### src/rtl/leb128_decoder.sv
// leb128_decoder: streaming ULEB128/SLEB128 immediate decoder for the fetch path.
// Accepts encoded bytes after start, delivers the zero/sign-extended value, the byte
// count and an error code to the execute stage; malformed encodings report an error.
//
// Build option: define LEB128_STRICT_EN to enable the unused-high-bit check on the last
// permitted byte (reports OVERFLOW); otherwise excess bits are silently truncated.
//
// Ports:
//   clk, reset    clock; asynchronous active-low reset
//   start         begin decode (sampled only in IDLE); latches is_signed / is_64
//   in_data/in_valid/in_ready    encoded byte stream, accepted on valid & ready
//   out_value/out_len/out_error  result, byte count, error (0 none, 1 TOO_LONG, 2 OVERFLOW)
//   out_valid/out_ready          result handshake, held until accepted
//   busy          high in any state other than IDLE
module leb128_decoder #(
  parameter int unsigned WIDTH     = 64,
  parameter int unsigned MAX_BYTES = 10
) (
  input  logic             clk,
  input  logic             reset,
  input  logic             start,
  input  logic             is_signed,
  input  logic             is_64,
  input  logic [7:0]       in_data,
  input  logic             in_valid,
  output logic             in_ready,
  output logic [WIDTH-1:0] out_value,
  output logic [3:0]       out_len,
  output logic [1:0]       out_error,
  output logic             out_valid,
  input  logic             out_ready,
  output logic             busy
);

  localparam int unsigned LIM32 = 5;
  localparam logic [1:0]  ERR_NONE     = 2'd0;
  localparam logic [1:0]  ERR_TOO_LONG = 2'd1;
  localparam logic [1:0]  ERR_OVERFLOW = 2'd2;

  typedef enum logic [1:0] {IDLE, ACCUM, DONE} state_t;

  state_t           state, state_n;
  logic [WIDTH-1:0] acc, acc_n;
  logic [3:0]       count, count_n;
  logic             sgn, sgn_n;
  logic             w64, w64_n;
  logic             in_ready_n, out_valid_n, busy_n;
  logic [WIDTH-1:0] out_value_n;
  logic [3:0]       out_len_n;
  logic [1:0]       out_error_n;

  // Datapath helpers for the byte currently offered
  logic [6:0]       sh, sh_n, wbits;
  logic [3:0]       cnt_inc, lim;
  logic [WIDTH-1:0] grp, acc_or, ext_mask, val_c;
  logic             ovf_c;

  always_comb begin
    sh       = 7'd7 * 7'(count);
    sh_n     = sh + 7'd7;
    wbits    = w64 ? 7'd64 : 7'd32;
    cnt_inc  = count + 4'd1;
    lim      = w64 ? 4'(MAX_BYTES) : 4'(LIM32);
    grp      = WIDTH'(in_data[6:0]) << sh;
    acc_or   = acc | grp;
    ext_mask = ~WIDTH'(0) << sh_n;
    val_c    = acc_or;
    // Sign-extend from the terminal byte when bits remain above it
    if (sgn && in_data[6] && (sh_n < wbits)) begin
      val_c = acc_or | ext_mask;
    end
    // 32-bit results never carry anything above bit 31
    if (!w64) begin
      val_c = val_c & WIDTH'(64'h0000_0000_FFFF_FFFF);
    end
  end

`ifdef LEB128_STRICT_EN
  // Unused high bits of the last permitted byte must be zero (or pure sign copies)
  always_comb begin
    unique case ({w64, sgn})
      2'b00:   ovf_c = (in_data[6:4] != 3'b000);
      2'b01:   ovf_c = (in_data[6:3] != 4'b0000) && (in_data[6:3] != 4'b1111);
      2'b10:   ovf_c = (in_data[6:1] != 6'b000000);
      default: ovf_c = (in_data[6:0] != 7'h00) && (in_data[6:0] != 7'h7F);
    endcase
  end
`else
  always_comb ovf_c = 1'b0;
`endif

  // Next-state and registered-output logic
  always_comb begin
    state_n     = state;
    acc_n       = acc;
    count_n     = count;
    sgn_n       = sgn;
    w64_n       = w64;
    in_ready_n  = in_ready;
    out_valid_n = out_valid;
    busy_n      = busy;
    out_value_n = out_value;
    out_len_n   = out_len;
    out_error_n = out_error;
    unique case (state)
      IDLE: begin
        if (start) begin
          state_n    = ACCUM;
          acc_n      = '0;
          count_n    = '0;
          sgn_n      = is_signed;
          w64_n      = is_64;
          in_ready_n = 1'b1;
          busy_n     = 1'b1;
        end
      end
      ACCUM: begin
        if (in_valid && in_ready) begin
          acc_n   = acc_or;
          count_n = cnt_inc;
          if ((cnt_inc == lim) && (in_data[7] || ovf_c)) begin
            state_n     = DONE;
            in_ready_n  = 1'b0;
            out_valid_n = 1'b1;
            out_value_n = '0;
            out_len_n   = cnt_inc;
            out_error_n = in_data[7] ? ERR_TOO_LONG : ERR_OVERFLOW;
          end else if (!in_data[7]) begin
            state_n     = DONE;
            in_ready_n  = 1'b0;
            out_valid_n = 1'b1;
            out_value_n = val_c;
            out_len_n   = cnt_inc;
            out_error_n = ERR_NONE;
          end
        end
      end
      DONE: begin
        if (out_valid && out_ready) begin
          state_n     = IDLE;
          out_valid_n = 1'b0;
          busy_n      = 1'b0;
        end
      end
      default: begin
        state_n     = IDLE;
        in_ready_n  = 1'b0;
        out_valid_n = 1'b0;
        busy_n      = 1'b0;
      end
    endcase
  end

  // State and output registers
  always_ff @(posedge clk or negedge reset) begin
    if (!reset) begin
      state     <= IDLE;
      acc       <= '0;
      count     <= '0;
      sgn       <= 1'b0;
      w64       <= 1'b0;
      in_ready  <= 1'b0;
      out_valid <= 1'b0;
      busy      <= 1'b0;
      out_value <= '0;
      out_len   <= '0;
      out_error <= '0;
    end else begin
      state     <= state_n;
      acc       <= acc_n;
      count     <= count_n;
      sgn       <= sgn_n;
      w64       <= w64_n;
      in_ready  <= in_ready_n;
      out_valid <= out_valid_n;
      busy      <= busy_n;
      out_value <= out_value_n;
      out_len   <= out_len_n;
      out_error <= out_error_n;
    end
  end

endmodule

### config.mk
export PLATFORM = asap7
export DESIGN_NAME = leb128_decoder
export DESIGN_NICKNAME = d
export VERILOG_FILES = /design/src/rtl/leb128_decoder.sv
export SDC_FILE = /design/constraint.sdc
export NUM_CORES = 1
export LEC_CHECK = 0
export ABC_AREA = 1
export BUFFER_PORTS_ARGS = -buffer_cell BUFx3_ASAP7_75t_R
export CAP_MARGIN = 30
export CORE_UTILIZATION = 60
export CORNER = BC
export DETAILED_ROUTE_END_ITERATION = 8
export PLACE_DENSITY = 0.83
export SYNTH_ARGS = -nofsm -noshare
export SYNTH_HDL_FRONTEND = slang
export SYNTH_SLANG_ARGS = --single-unit
### constraint.sdc
# times in ps, capacitances in fF
create_clock -name clk -period 310 [get_ports clk]
set_clock_uncertainty 5 [all_clocks]
set_input_delay 15.5 -clock clk [delete_from_list [all_inputs] [get_ports clk]]
set_output_delay 15.5 -clock clk [all_outputs]
set_load 1 [all_outputs]
Word-level counts from Yosys, hierarchy flattened:

Cells that the tools add are included.

* flip-flop bits (word level): 145
* latch bits: 0
* bits in writable memories: 0
* memory bits (read-only): 0
* input port bits: 15
* word-level logic and storage cells: 78
* memories kept: 0

* add/subtract/negate cells: 2
* $mul: 1
* divide/modulo/power cells: 0
* magnitude comparators: 1
* equality and inequality tests: 8
* shift-type cells: 2
* mux-type cells: 34
* bitwise gates (word level): 5
* reductions and logical operators: 14

Operators by type and width (count)
* 64-bit two-way mux: 6
* 64-bit bitwise OR: 2
* 64-bit case mux with 2 select lines: 1
* 64-bit by 7-bit left shift with 64-bit output, first input constant: 1
* 7-bit by 7-bit left shift with 64-bit output: 1
* 4-bit two-way mux: 5
* 2-bit two-way mux: 8
* 4-bit AND reduction: 3
* 1-bit case mux with 3 select lines: 3
* 3-bit AND reduction: 3
* 1-bit two-way mux: 8
* 4-bit case mux with 2 select lines: 1
* 7-bit by 3-bit adder with 7-bit output, second input constant: 1
* 7-bit less-than comparator: 1
* 3-bit by 4-bit multiplier with 7-bit output, first input constant: 1
* 7-bit two-way mux: 1
* 2-bit inequality test, second input constant: 3
* 2-bit case mux with 3 select lines: 1
* 1-bit logical AND: 5
* 4-bit by 1-bit adder with 4-bit output, second input constant: 1
* 4-bit equality test: 1
* 3-bit inequality test, second input constant: 1
* 1-bit inverter: 3
* 2-bit by 1-bit equality test with 1-bit output, second input constant: 1
* 5 further kinds: 5

Depth between registers and ports, before layout:

Gate-level depths: netlist of the first run.

* depth in word-level cells: 8
* depth in mapped cells: 10
* depth with buffers taken out: 8

Worst setup path before layout of the first run:

Ideal clock, no wire load.

* path kind: flip-flop to flip-flop
* start point: register count[3]
* end point: register out_value[14]
* library setup time: 15.1 ps
* arrival time: 201.9 ps
* setup slack: 88.0 ps
* cell stages (with the launch flop): 10
* period minus slack after synthesis: 222.0 ps
* path through: DFFASRHQNx1 INVx1 NAND3x1 AOI21x1 NOR2x2 AOI21x1 BUFx6f INVx8 BUFx12f OAI21x1

* word-level cells in the longest chain between the ends: 8

RTL lines
* start: declaration: RTL line 44 `logic [3:0] count, count_n;`
* start signal: assignment: RTL line 171 `count <= count_n;`
* 3-bit by 4-bit multiplier with 7-bit output: RTL line 59 `sh = 7'd7 * 7'(count);`
* 7-bit by 3-bit adder with 7-bit output or 7-bit by 7-bit left shift with 64-bit output (tied branches): RTL line 60, 64
* 64-bit by 7-bit left shift with 64-bit output (tied with other cells): RTL line 66 `ext_mask = ~WIDTH'(0) << sh_n;`
* 64-bit bitwise OR or 1-bit logical AND (tied branches): RTL line 70, 69
* 64-bit two-way mux: RTL line 69 `if (sgn && in_data[6] && (sh_n < wbits)) begin`
* 64-bit two-way mux: RTL line 73 `if (!w64) begin`
* 64-bit two-way mux: RTL line 128 `end else if (!in_data[7]) begin`
* 64-bit two-way mux: RTL line 121 `if ((cnt_inc == lim) && (in_data[7] || ovf_c)) begin`
* end signal: assignment: RTL line 177 `out_value <= out_value_n;`
* end: declaration: RTL line 27 `output logic [WIDTH-1:0] out_value,`

Several ways; a longest one is shown, not always the timed one. The select of a mux whose other input is x is not followed.
A chain may end at the register's enable or synchronous reset.

Worst setup path in the final report of the first run:

* start point: register count[1]
* end point: register in_ready

* word-level cells in the longest chain between the ends: 6

RTL lines
* 4-bit by 1-bit adder with 4-bit output (*): RTL line 62 `cnt_inc = count + 4'd1;`
* 4-bit equality test (*): RTL line 121
* 1-bit logical AND (*): RTL line 121
* 1-bit two-way mux: RTL line 121
* 1-bit two-way mux: RTL line 118 `if (in_valid && in_ready) begin`
* 1-bit case mux with 3 select lines: RTL line 105 `unique case (state)`
* end signal: assignment: RTL line 174 `in_ready <= in_ready_n;`
* end: declaration: RTL line 26 `output logic in_ready,`

Every way passes the cells marked *; elsewhere a longest branch is shown, timed or not. The select of a mux whose other input is x is not followed.

==> flow_summary.yaml, run 1 <==
run_status:
  outcome: "completed"
global_routing:
  grt_pass1_vias: 7154
  grt_max_degree: 64
  grt_overflow: 0
  grt_pass1_wl_um: 3640
  grt_usage_pct: 11.5
cells_and_area:
  design_area_um2: 134
  antenna_cells: 0
  syn2layout_area_growth_pct: 19.9
  drive_gt1_share_pct: 22.4
  nNetsFinal: 1047
  fillers: 902
detailed_routing:
  drt-vias-per-instance: 6.87
  ant_nets: 0
  wl_per_cell_um: 1.98
  wl_um: 2260
  vias: 7862
  dr.pass1.iters: 4
  drc: 0
  first_iter_violations: 209
floorplan:
  die_area_um2: 244
  die_y_um: 15.6
  start_util_pct: 60.7
  num_rows: 50
  ioPinCount: 88
  die_w_um: 15.6
  core_area_um2: 184
placed_design:
  dpl.hpwl_um: 1580
  dpl_cell_area_um2: 125
  io_buffers: 86
  gp_congestion: 0.592
clock_tree:
  cts_resized: 0
  cts_root_buf: "BUFx4"
  ctsLongestPathBuffers: 2
  cts_tree: "done"
  clock_latency_ps: 63
  htree_levels: 4
  cts_buffers: 17
  postCtsSetupBuffers: 0
  clkTransAtPathRegs_ps: 12
  cts_num_sinks: 144
setup_path:
  r2r_start: "count[1]$_DFFE_PN0P_"
  r2r.worst_path.cells: 9
  worst_path_largest_cell_delay_ps: 72
  cpLargestDelayFamily: "buffers and inverters"
  reg2reg_to: "in_ready$_DFFE_PN0P_"
  cpMostUsedCell: "BUFx2"
  crit_chain: "INVx3, NOR2x2, AND3x4, NOR3x1, BUFx3, AOI21x1, BUFx2, OAI21x1, BUFx2"
  crit_slowest_cell: "DFFASRHQNx1"
  rrSetupSlack_ps: 22
  crit_type: "reg2reg"
  endpoint_kind: "flop"
  worstPathRequired_ps: 353
  arrival_ps: 330
  start_kind: "flop"
  critical_path_buf_inv_count: 4
  critPathMaxFanout: 31
logic_synthesis:
  yosysWarnings: 1
  synth_seq_cells: 144
  syn_avg_cell_area_um2: 0.144
  synthArstFlopShare_pct: 100
  yosysSeqAreaShare_pct: 48.9
  ys.flop_type: "DFFASRHQNx1"
  syn_inst: 774
  yosys.cell_types.count: 32
  netlist_area_um2: 112
power_and_ir_drop:
  ir_worst_vdd_v: 0.00706
  seq_power_share_pct: 31.1
  leakage_nw: 64.8
  clkPwrFrac_pct: 23.0
  switching_share_pct: 40.0
  total_power_w: 0.00324
  combinationalPowerShare_pct: 45.9
  p_per_area_nw_per_um2: 24200
  power.switching_w: 0.00130
  p_int_w: 0.00194
sta:
  timing.final.crit_share_pct: 92.9
  finalMaxSlewViolations: 0
  finalCriticalPeriod_ps: 288
  rsz0062_at_grt: "no"
  tightest_slew_ps: 139
  finalSetupViolCount: 0
  fmax_mhz: 3470
  relSlewSlack_pct: 56.7
  setup_tns_ps: 0
  final-hold-violation-count: 0
hold_path:
  hold_path_class: "in2async"
flow_run:
  cap_violations: 0
==> cell families (layout without fill, tap and decap cells) <==
kind of cell | after synthesis | count (layout) | share of synthesized area [%]
xor+xnor | 2 | 2 | 0.288
other cells | 2 | 145 | 0.0784
buf+inv | 197 | 325 | 10.3
flops | 144 | 144 | 48.9
compound gates | 280 | 280 | 28.1
simple gates | 149 | 149 | 12.3
==> cell type report <==
class                      instances  area (um2)  area share [%]
clock buffer                      23        4.77            3.56
clock inverter                     9       0.787           0.589
inverter                         146        6.60            4.94
multi-input combinational        431        45.3            33.9
sequential                       144        54.6            40.8
tap                              100        2.92            2.18
tie                              145        6.34            4.74
timing repair buffer             147        12.4            9.29
==> cell usage after synthesis, types with 2 or more instances <==
| master | count | area share, % |
|---|---|---|
| INVx1 | 140 | 5.5 |
| AOI21x1 | 6 | 0.63 |
| BUFx4f | 4 | 0.42 |
| BUFx2 | 33 | 2.2 |
| AO22x1 | 32 | 3.8 |
| AND3x1 | 17 | 1.3 |
| AO21x1 | 107 | 8.4 |
| INVx3 | 3 | 0.20 |
| XOR2x2 | 2 | 0.29 |
| OA21x2 | 7 | 0.64 |
| INVx2 | 2 | 0.10 |
| NOR2x2 | 4 | 0.52 |
| AND2x2 | 33 | 2.6 |
| BUFx12f | 2 | 0.47 |
| DFFASRHQNx1 | 144 | 49 |
| BUFx3 | 4 | 0.31 |
| BUFx6f | 8 | 1.0 |
| OAI22x1 | 46 | 6.0 |
| NOR2x1 | 60 | 4.7 |
| NAND3x1 | 2 | 0.29 |
| OAI21x1 | 80 | 8.4 |
| NAND2x1 | 28 | 2.2 |
==> repair_timing <==
action                     in CTS  in global routing
hold buffers                   41                  1
setup endpoints to repair       0                  0
hold endpoints to repair      111                  2
==> sequential cells by signal, indices dropped and copies added (netlist names) <==
register,flops
in_ready,1
count,4
acc,64
state,2
out_value,64
sgn,1
out_error,1
w64,1
out_valid,1
out_len,4
busy,1
==> placed cells by master (no fill, tap or decap), types with 4 or more instances in the layout <==
cell type	count
AO21x1	107
BUFx10	16
AND3x1	17
INVx5	4
NAND2x1	28
NOR2x2	4
DFFASRHQNx1	144
INVx3	7
OAI22x1	46
NOR2x1	60
INVx1	140
AND2x2	33
BUFx2	42
OAI21x1	80
OA21x2	7
AOI21x1	6
BUFx12	6
TIEHIx1	144
AO22x1	32
BUFx3	102
==> power groups by stage <==
stage	clock network, W	logic, W	registers [W]
after floorplan	0	0.00113	0.000994
after global placement	0	0.00144	0.00102
after detailed placement	0	0.00145	0.00102
after CTS	0.000747	0.00148	0.00101
after global routing	0.000771	0.00155	0.00102
final	0.000746	0.00149	0.00101
==> worst max-delay path by stage <==
stage	startpoint	to	slack, ps	depth (start not counted)
after floorplan	count[3]$_DFFE_PN0P_	out_value[14]$_DFFE_PN0P_	88	9
after global placement	count[1]$_DFFE_PN0P_	out_value[28]$_DFFE_PN0P_	48	8
after detailed placement	count[1]$_DFFE_PN0P_	out_value[28]$_DFFE_PN0P_	42	9
after CTS	count[1]$_DFFE_PN0P_	in_ready$_DFFE_PN0P_	27	9
after global routing	count[1]$_DFFE_PN0P_	in_ready$_DFFE_PN0P_	13	9
final	count[1]$_DFFE_PN0P_	in_ready$_DFFE_PN0P_	22	9
==> routing by layer <==
metal	GRT usage [%]	routed length, um	up-vias
M7	0	0	-
M6	0	0	0
M5	2.76	56	0
M4	3.16	310	60
M3	23.1	1130	605
M2	27.8	768	4309
M1	-	-	2888
==> through the flow <==
stage / util, % / setup WS, ps / hold slack, ps / cells
final: 72.8 / 22.1 / 3.06 / 1145
after global routing: 72.8 / 13.2 / 3.68 / 1145
after floorplan: - / 88.0 / -6.40 / 917
after detailed placement: 68.1 / 42.2 / 19.6 / 1071
after global placement: 68.1 / 48.2 / 19.7 / 1071
after CTS: 72.8 / 26.8 / 0.130 / 1144
==> tightest hold or removal path: cells and delay by family <==
kind	cells	cell delay, ps
buffers and inverters	5	79
(Power assumes the default switching activity.)
==> run 2, diff against run 1 <==
--- a/config.mk
+++ b/config.mk
@@ -8,10 +8,10 @@
 export ABC_AREA = 1
 export BUFFER_PORTS_ARGS = -buffer_cell BUFx3_ASAP7_75t_R
 export CAP_MARGIN = 30
-export CORE_UTILIZATION = 60
+export CORE_UTILIZATION = 64
 export CORNER = BC
 export DETAILED_ROUTE_END_ITERATION = 8
-export PLACE_DENSITY = 0.83
+export PLACE_DENSITY = 0.87
 export SYNTH_ARGS = -nofsm -noshare
 export SYNTH_HDL_FRONTEND = slang
 export SYNTH_SLANG_ARGS = --single-unit
==> constraint.sdc (replaced) <==
# times in ps, capacitances in fF
create_clock -name clk -period 365 [get_ports clk]
set_clock_uncertainty 5 [all_clocks]
set_input_delay 18.25 -clock clk [delete_from_list [all_inputs] [get_ports clk]]
set_output_delay 18.25 -clock clk [all_outputs]
set_load 1 [all_outputs]
==> run 2 against run 1 <==
Against the previous run:
- wire length fell by 2.3%
- sequential cell count stayed put
- critical endpoint is now out_value[36]$_DFFE_PN0P_
- critical path type unchanged
- sequential power shrank 15%
==> flow_summary.yaml, run 2 (synthesized netlist as in run 1, its figures left out) <==
power_and_ir_drop:
  ir_worst_vdd_v: 0.00554
  power.switching_w: 0.00108
  clkPwrFrac_pct: 21.7
  p_per_area_nw_per_um2: 20300
  seq_power_share_pct: 32.0
  p_int_w: 0.00161
  switching_share_pct: 40.3
  leakage_nw: 63.8
  combinationalPowerShare_pct: 46.3
clock_tree:
  clock_latency_ps: 62
  ctsLongestPathBuffers: 2
  clkTransAtPathRegs_ps: 11
  cts_root_buf: "BUFx4"
  postCtsSetupBuffers: 0
  cts_buffers: 17
  cts_tree: "done"
  cts_num_sinks: 144
  htree_levels: 4
global_routing:
  grt_max_degree: 64
  grt_overflow: 0
  grt_pass1_wl_um: 3540
  grt_pass1_vias: 7026
  use_m3_pct: 24.3
  use_m4_pct: 3.35
  globalRoutem2Util_pct: 28.3
  grt_usage_pct: 12.0
  busiest_layer: "M2"
cells_and_area:
  reg_top3: "acc (64), out_value (64)"
  final_core_util_pct: 78.0
  antenna_cells: 0
  layout_common_cells: "144 x DFFASRHQNx1, 144 x TIEHIx1, 140 x INVx1"
  multi_input_area_um2: 45.3
  fillers: 790
  syn2layout_area_growth_pct: 18.9
  regArea_um2: 54.6
  nNetsFinal: 1036
  drive_gt1_share_pct: 21.5
  design_area_um2: 133
hold_path:
  hold_path_class: "in2reg"
  min_from: "in_data[6]"
  worstHoldEndpoint: "acc[13]$_DFFE_PN0P_"
  holdPathStages: 5
detailed_routing:
  ant_nets: 0
  dr.pass1.iters: 4
  wl_um: 2210
  drc: 0
  drt-vias-per-instance: 6.93
  vias: 7825
  wl_per_cell_um: 1.96
  first_iter_violations: 203
floorplan:
  core_area_um2: 170
  ioPinCount: 88
  start_util_pct: 65.6
  num_rows: 48
  die_y_um: 15.2
  die_w_um: 15.2
  die_area_um2: 231
setup_path:
  arrival_ps: 333
  worstPathRequired_ps: 405
  reg2reg_to: "out_value[36]$_DFFE_PN0P_"
  r2r.worst_path.cells: 6
  start_kind: "flop"
  r2r_start: "count[2]$_DFFE_PN0P_"
  crit_start: "count[2]$_DFFE_PN0P_"
  crit_type: "reg2reg"
  critPathMaxFanout: 22
  rrSetupSlack_ps: 73
  endpoint_kind: "flop"
sta:
  timing.final.crit_share_pct: 80.1
  setup_tns_ps: 0
  tightest_slew_ps: 143
  finalMaxSlewViolations: 0
  finalSetupViolCount: 0
  finalCriticalPeriod_ps: 292
  worst_hold_slack_ps: 2.69
  rsz0062_at_grt: "no"
  final-hold-violation-count: 0
  relSlewSlack_pct: 55.2
  fmax_mhz: 3420
placed_design:
  io_buffers: 86
  dpl.hpwl_um: 1580
  dpl_cell_area_um2: 125
  gp_congestion: 0.606
flow_run:
  cap_violations: 0
run_status:
  outcome: "completed"
[run 2: cell types whose count changed in the layout (fill, tap and decap cells not counted), sizes merged]
cell  before  now
BUF      170  159
INV      155  154
[run 2: worst max-delay path by stage]
stage                                end  slack, ps  cells past startpoint
6_report       out_value[36]$_DFFE_PN0P_         73                      6
5_1_grt        out_value[36]$_DFFE_PN0P_         67                      6
4_1_cts        out_value[36]$_DFFE_PN0P_         79                      6
3_5_place_dp   out_value[36]$_DFFE_PN0P_         81                      6
3_3_place_gp   out_value[46]$_DFFE_PN0P_         85                      6
2_1_floorplan  out_value[14]$_DFFE_PN0P_        143                      9
[run 2: layout make-up]
class,count,share of cell area [%]
inverters,146,4.98
tie cells,145,4.78
clock inverters,8,0.473
multi-input cells,431,34.2
well taps,96,2.11
flip-flops and latches,144,41.2
clock buffers,23,3.34
repair buffers,136,8.95
[run 2: worst max-delay path: stages (launching register included)]
cell and delay (ps):
DFFASRHQNx1 62, AND2x2 49, INVx2 32, NOR2x1 51
AO21x1 42, NOR2x1 17, OAI22x1 14
[run 2: timing repair]
action | CTS | global route
hold buffers | 33 | 1
endpoints found under the hold margin | 101 | 1
gates resized for setup | 0 | 0
[run 2: metal layers]
metal  wire length, um  part of all wire, %
M7                   0                    0
M6                   0                    0
M5                  61                  2.8
M4                 285                   13
M3                1120                   51
M2                 741                   34
[run 2: power groups by stage]
stage,Clock (W),Combinational [W],Sequential [W]
after floorplan,0,0.000963,0.000844
after global placement,0,0.00121,0.000868
after detailed placement,0,0.00122,0.000872
after CTS,0.000586,0.00125,0.000862
after global routing,0.000603,0.00131,0.000871
final,0.000583,0.00125,0.000862
[run 2: stage by stage]
step / total power (W) / setup WS, ps / cells
floorplan: 0.00181 / 143 / 917
global placement: 0.00207 / 84.6 / 1063
detailed placement: 0.00209 / 81.2 / 1064
CTS: 0.00269 / 79.1 / 1128
global route: 0.00278 / 67.4 / 1129
finish: 0.00269 / 72.6 / 1129
==> run 3, diff against run 2 <==
--- a/config.mk
+++ b/config.mk
@@ -5,13 +5,13 @@
 export SDC_FILE = /design/constraint.sdc
 export NUM_CORES = 1
 export LEC_CHECK = 0
-export ABC_AREA = 1
+export ABC_AREA = 0
 export BUFFER_PORTS_ARGS = -buffer_cell BUFx3_ASAP7_75t_R
 export CAP_MARGIN = 30
-export CORE_UTILIZATION = 64
+export CORE_UTILIZATION = 53
 export CORNER = BC
 export DETAILED_ROUTE_END_ITERATION = 8
-export PLACE_DENSITY = 0.87
+export PLACE_DENSITY = 0.78
 export SYNTH_ARGS = -nofsm -noshare
 export SYNTH_HDL_FRONTEND = slang
 export SYNTH_SLANG_ARGS = --single-unit
==> constraint.sdc (replaced) <==
# times in ps, capacitances in fF
create_clock -name clk -period 240 [get_ports clk]
set_clock_uncertainty 5 [all_clocks]
set_input_delay 12 -clock clk [delete_from_list [all_inputs] [get_ports clk]]
set_output_delay 12 -clock clk [all_outputs]
set_load 1 [all_outputs]
==> run 3 against run 2 <==
Against the previous run:
- first-iteration DRC count rose by 11%
- combinational power increased by 54%
- largest power group unchanged
- sequential cell count is the same
- maximum frequency grew 26%
- largest cell class unchanged
- critical endpoint is now out_value[5]$_DFFE_PN0P_
==> flow_summary.yaml, run 3 <==
logic_synthesis:
  ys.flop_type: "DFFASRHQNx1"
  synth_most_common_cell: "DFFASRHQNx1"
  synth-compound-area-share_pct: 29.0
  yosys.cell_types.count: 28
  synth_comb_area_leader: "compound AO/OA/AOI/OAI gates"
  synth_fa_ha_area_share_pct: 0
  synth_top_cells_by_area: "DFFASRHQNx1 54%, OAI22x1 10%, OA21x2 6.2%"
  yosysSeqAreaShare_pct: 54.1
  synth_seq_cells: 144
  syn_inst: 637
  yosysWarnings: 1
  yosys.area_share.simple_pct: 8.76
  synth_commonest_cells: "144 x DFFASRHQNx1, 97 x INVx1, 71 x OAI22x1"
  netlist_area_um2: 101
  syn_avg_cell_area_um2: 0.158
  synthXorXnorAreaFrac_pct: 0.318
  synthArstFlopShare_pct: 100
  yosysTopAreaCell: "DFFASRHQNx1"
  yosys.area.top_type_share_pct: 54.1
sta:
  finalCriticalPeriod_ps: 231
  rsz0062_at_grt: "no"
  fmax_mhz: 4320
  tightest_slew_ps: 112
  relSlewSlack_pct: 65.1
  setup_tns_ps: 0
  finalMaxSlewViolations: 0
  final-hold-violation-count: 0
  finalSetupViolCount: 0
  timing.final.crit_share_pct: 96.4
cells_and_area:
  fillers: 899
  nNetsFinal: 943
  antenna_cells: 0
  syn2layout_area_growth_pct: 25.8
  regArea_um2: 54.6
  multi_input_area_um2: 38.4
  layout_common_cells: "144 x DFFASRHQNx1, 144 x TIEHIx1, 100 x BUFx3"
  drive_gt1_share_pct: 32.2
  design_area_um2: 127
  fin_cells: 1041
  reg_top3: "acc (64), out_value (64)"
power_and_ir_drop:
  ir_worst_vdd_v: 0.00962
  p_per_area_nw_per_um2: 34000
  total_power_w: 0.00432
  leakage_nw: 59.3
placed_design:
  io_buffers: 86
  dpl.hpwl_um: 1520
  dpl_cell_area_um2: 118
  dp.cells: 955
  gp_congestion: 0.588
setup_path:
  crit_type: "reg2reg"
  start_kind: "flop"
  endpoint_kind: "flop"
  worstPathRequired_ps: 292
  arrival_ps: 283
  critPathMaxFanout: 17
floorplan:
  core_area_um2: 186
  die_area_um2: 250
  ioPinCount: 88
  start_util_pct: 54.3
  die_w_um: 15.8
  num_rows: 50
  die_y_um: 15.8
clock_tree:
  clock_latency_ps: 63
  clkTransAtPathRegs_ps: 12
  cts_root_buf: "BUFx4"
  htree_levels: 4
  ctsLongestPathBuffers: 2
  cts_tree: "done"
  cts_num_sinks: 144
  cts_buffers: 17
run_status:
  outcome: "completed"
global_routing:
  grt_pass1_vias: 6854
  grt_usage_pct: 10.8
  grt_max_degree: 60
  grt_overflow: 0
  grt_pass1_wl_um: 3480
detailed_routing:
  dr.pass1.iters: 4
  wl_um: 2160
  vias: 7336
  wl_per_cell_um: 2.07
  first_iter_violations: 225
  drt-vias-per-instance: 7.05
  drc: 0
  ant_nets: 0
hold_path:
  hold_path_class: "in2reg"
flow_run:
  cap_violations: 0
run 3: path summary, 6_finish.rpt:
kind | slack, ps | startpoint | cells after the start | end
hold reg to reg | 33 | acc[0]$_DFFE_PN0P_ | 1 | acc[0]$_DFFE_PN0P_
min in group asynchronous | 10 | reset | 6 | acc[60]$_DFFE_PN0P_
setup reg to reg | 9 | count[2]$_DFFE_PN0P_ | 7 | out_value[5]$_DFFE_PN0P_
hold / removal | 4 | in_data[5] | 6 | acc[26]$_DFFE_PN0P_
setup / recovery | 9 | count[2]$_DFFE_PN0P_ | 7 | out_value[5]$_DFFE_PN0P_
max in group asynchronous | 143 | reset | 7 | out_value[14]$_DFFE_PN0P_
run 3: kinds of logic (layout without fill, tap and decap cells):
family | count (synthesis) | in the layout
XOR/XNOR | 2 | 2
AND/OR/NAND/NOR | 97 | 97
flip-flops | 144 | 144
other | 2 | 145
AO/OA/AOI/OAI | 252 | 252
buffers and inverters | 140 | 301
run 3: cell type report:
cell class              instances  area share [%]
clock inverters                 7           0.448
flip-flops and latches        144            43.0
inverters                      98            3.39
multi-input cells             351            30.3
tie cells                     145            5.00
repair buffers                171            11.9
clock buffers                  25            3.65
well taps                     100            2.30
run 3: power breakdown:
| group | switching [W] | leakage, nW | internal [W] | total, W |
|---|---|---|---|---|
| combinational | 0.000961 | 39.3 | 0.000971 | 0.00193 |
| clock | 0.000356 | 4.73 | 0.000545 | 0.000901 |
| sequential | 0.000264 | 15.3 | 0.00122 | 0.00149 |
| total | 0.00158 | 59.3 | 0.00274 | 0.00432 |
run 3: layer usage:
metal	vias to the layer above	wire (um)	GRT usage (%)
M1	2637	-	-
M2	4091	722	24.8
M3	541	1140	22.8
M4	67	248	2.99
M5	0	50	2.36
M6	0	0	0
M7	-	0	0
run 3: through the flow:
stage                     util (%)  setup WS, ps  hold slack (ps)
final                         68.3          8.70             3.59
after global routing          68.3          3.71            0.466
after floorplan                  -          29.3            -9.90
after detailed placement      63.4          22.8             12.9
after CTS                     68.3          10.9            0.429
after global placement        63.4          28.5             12.5
run 3: worst max-delay path: stages, from the launching register on:
cell	delay [ps]
DFFASRHQNx1	50
BUFx3	24
OR3x1	26
AO21x1	23
NAND2x2	42
BUFx6f	28
OAI22x1	10
BUFx2	15
run 3: repair_timing:
item,in CTS,in global routing
gates resized for setup,0,0
hold buffers,53,1
setup buffers,0,0
endpoints found under the hold margin,206,1
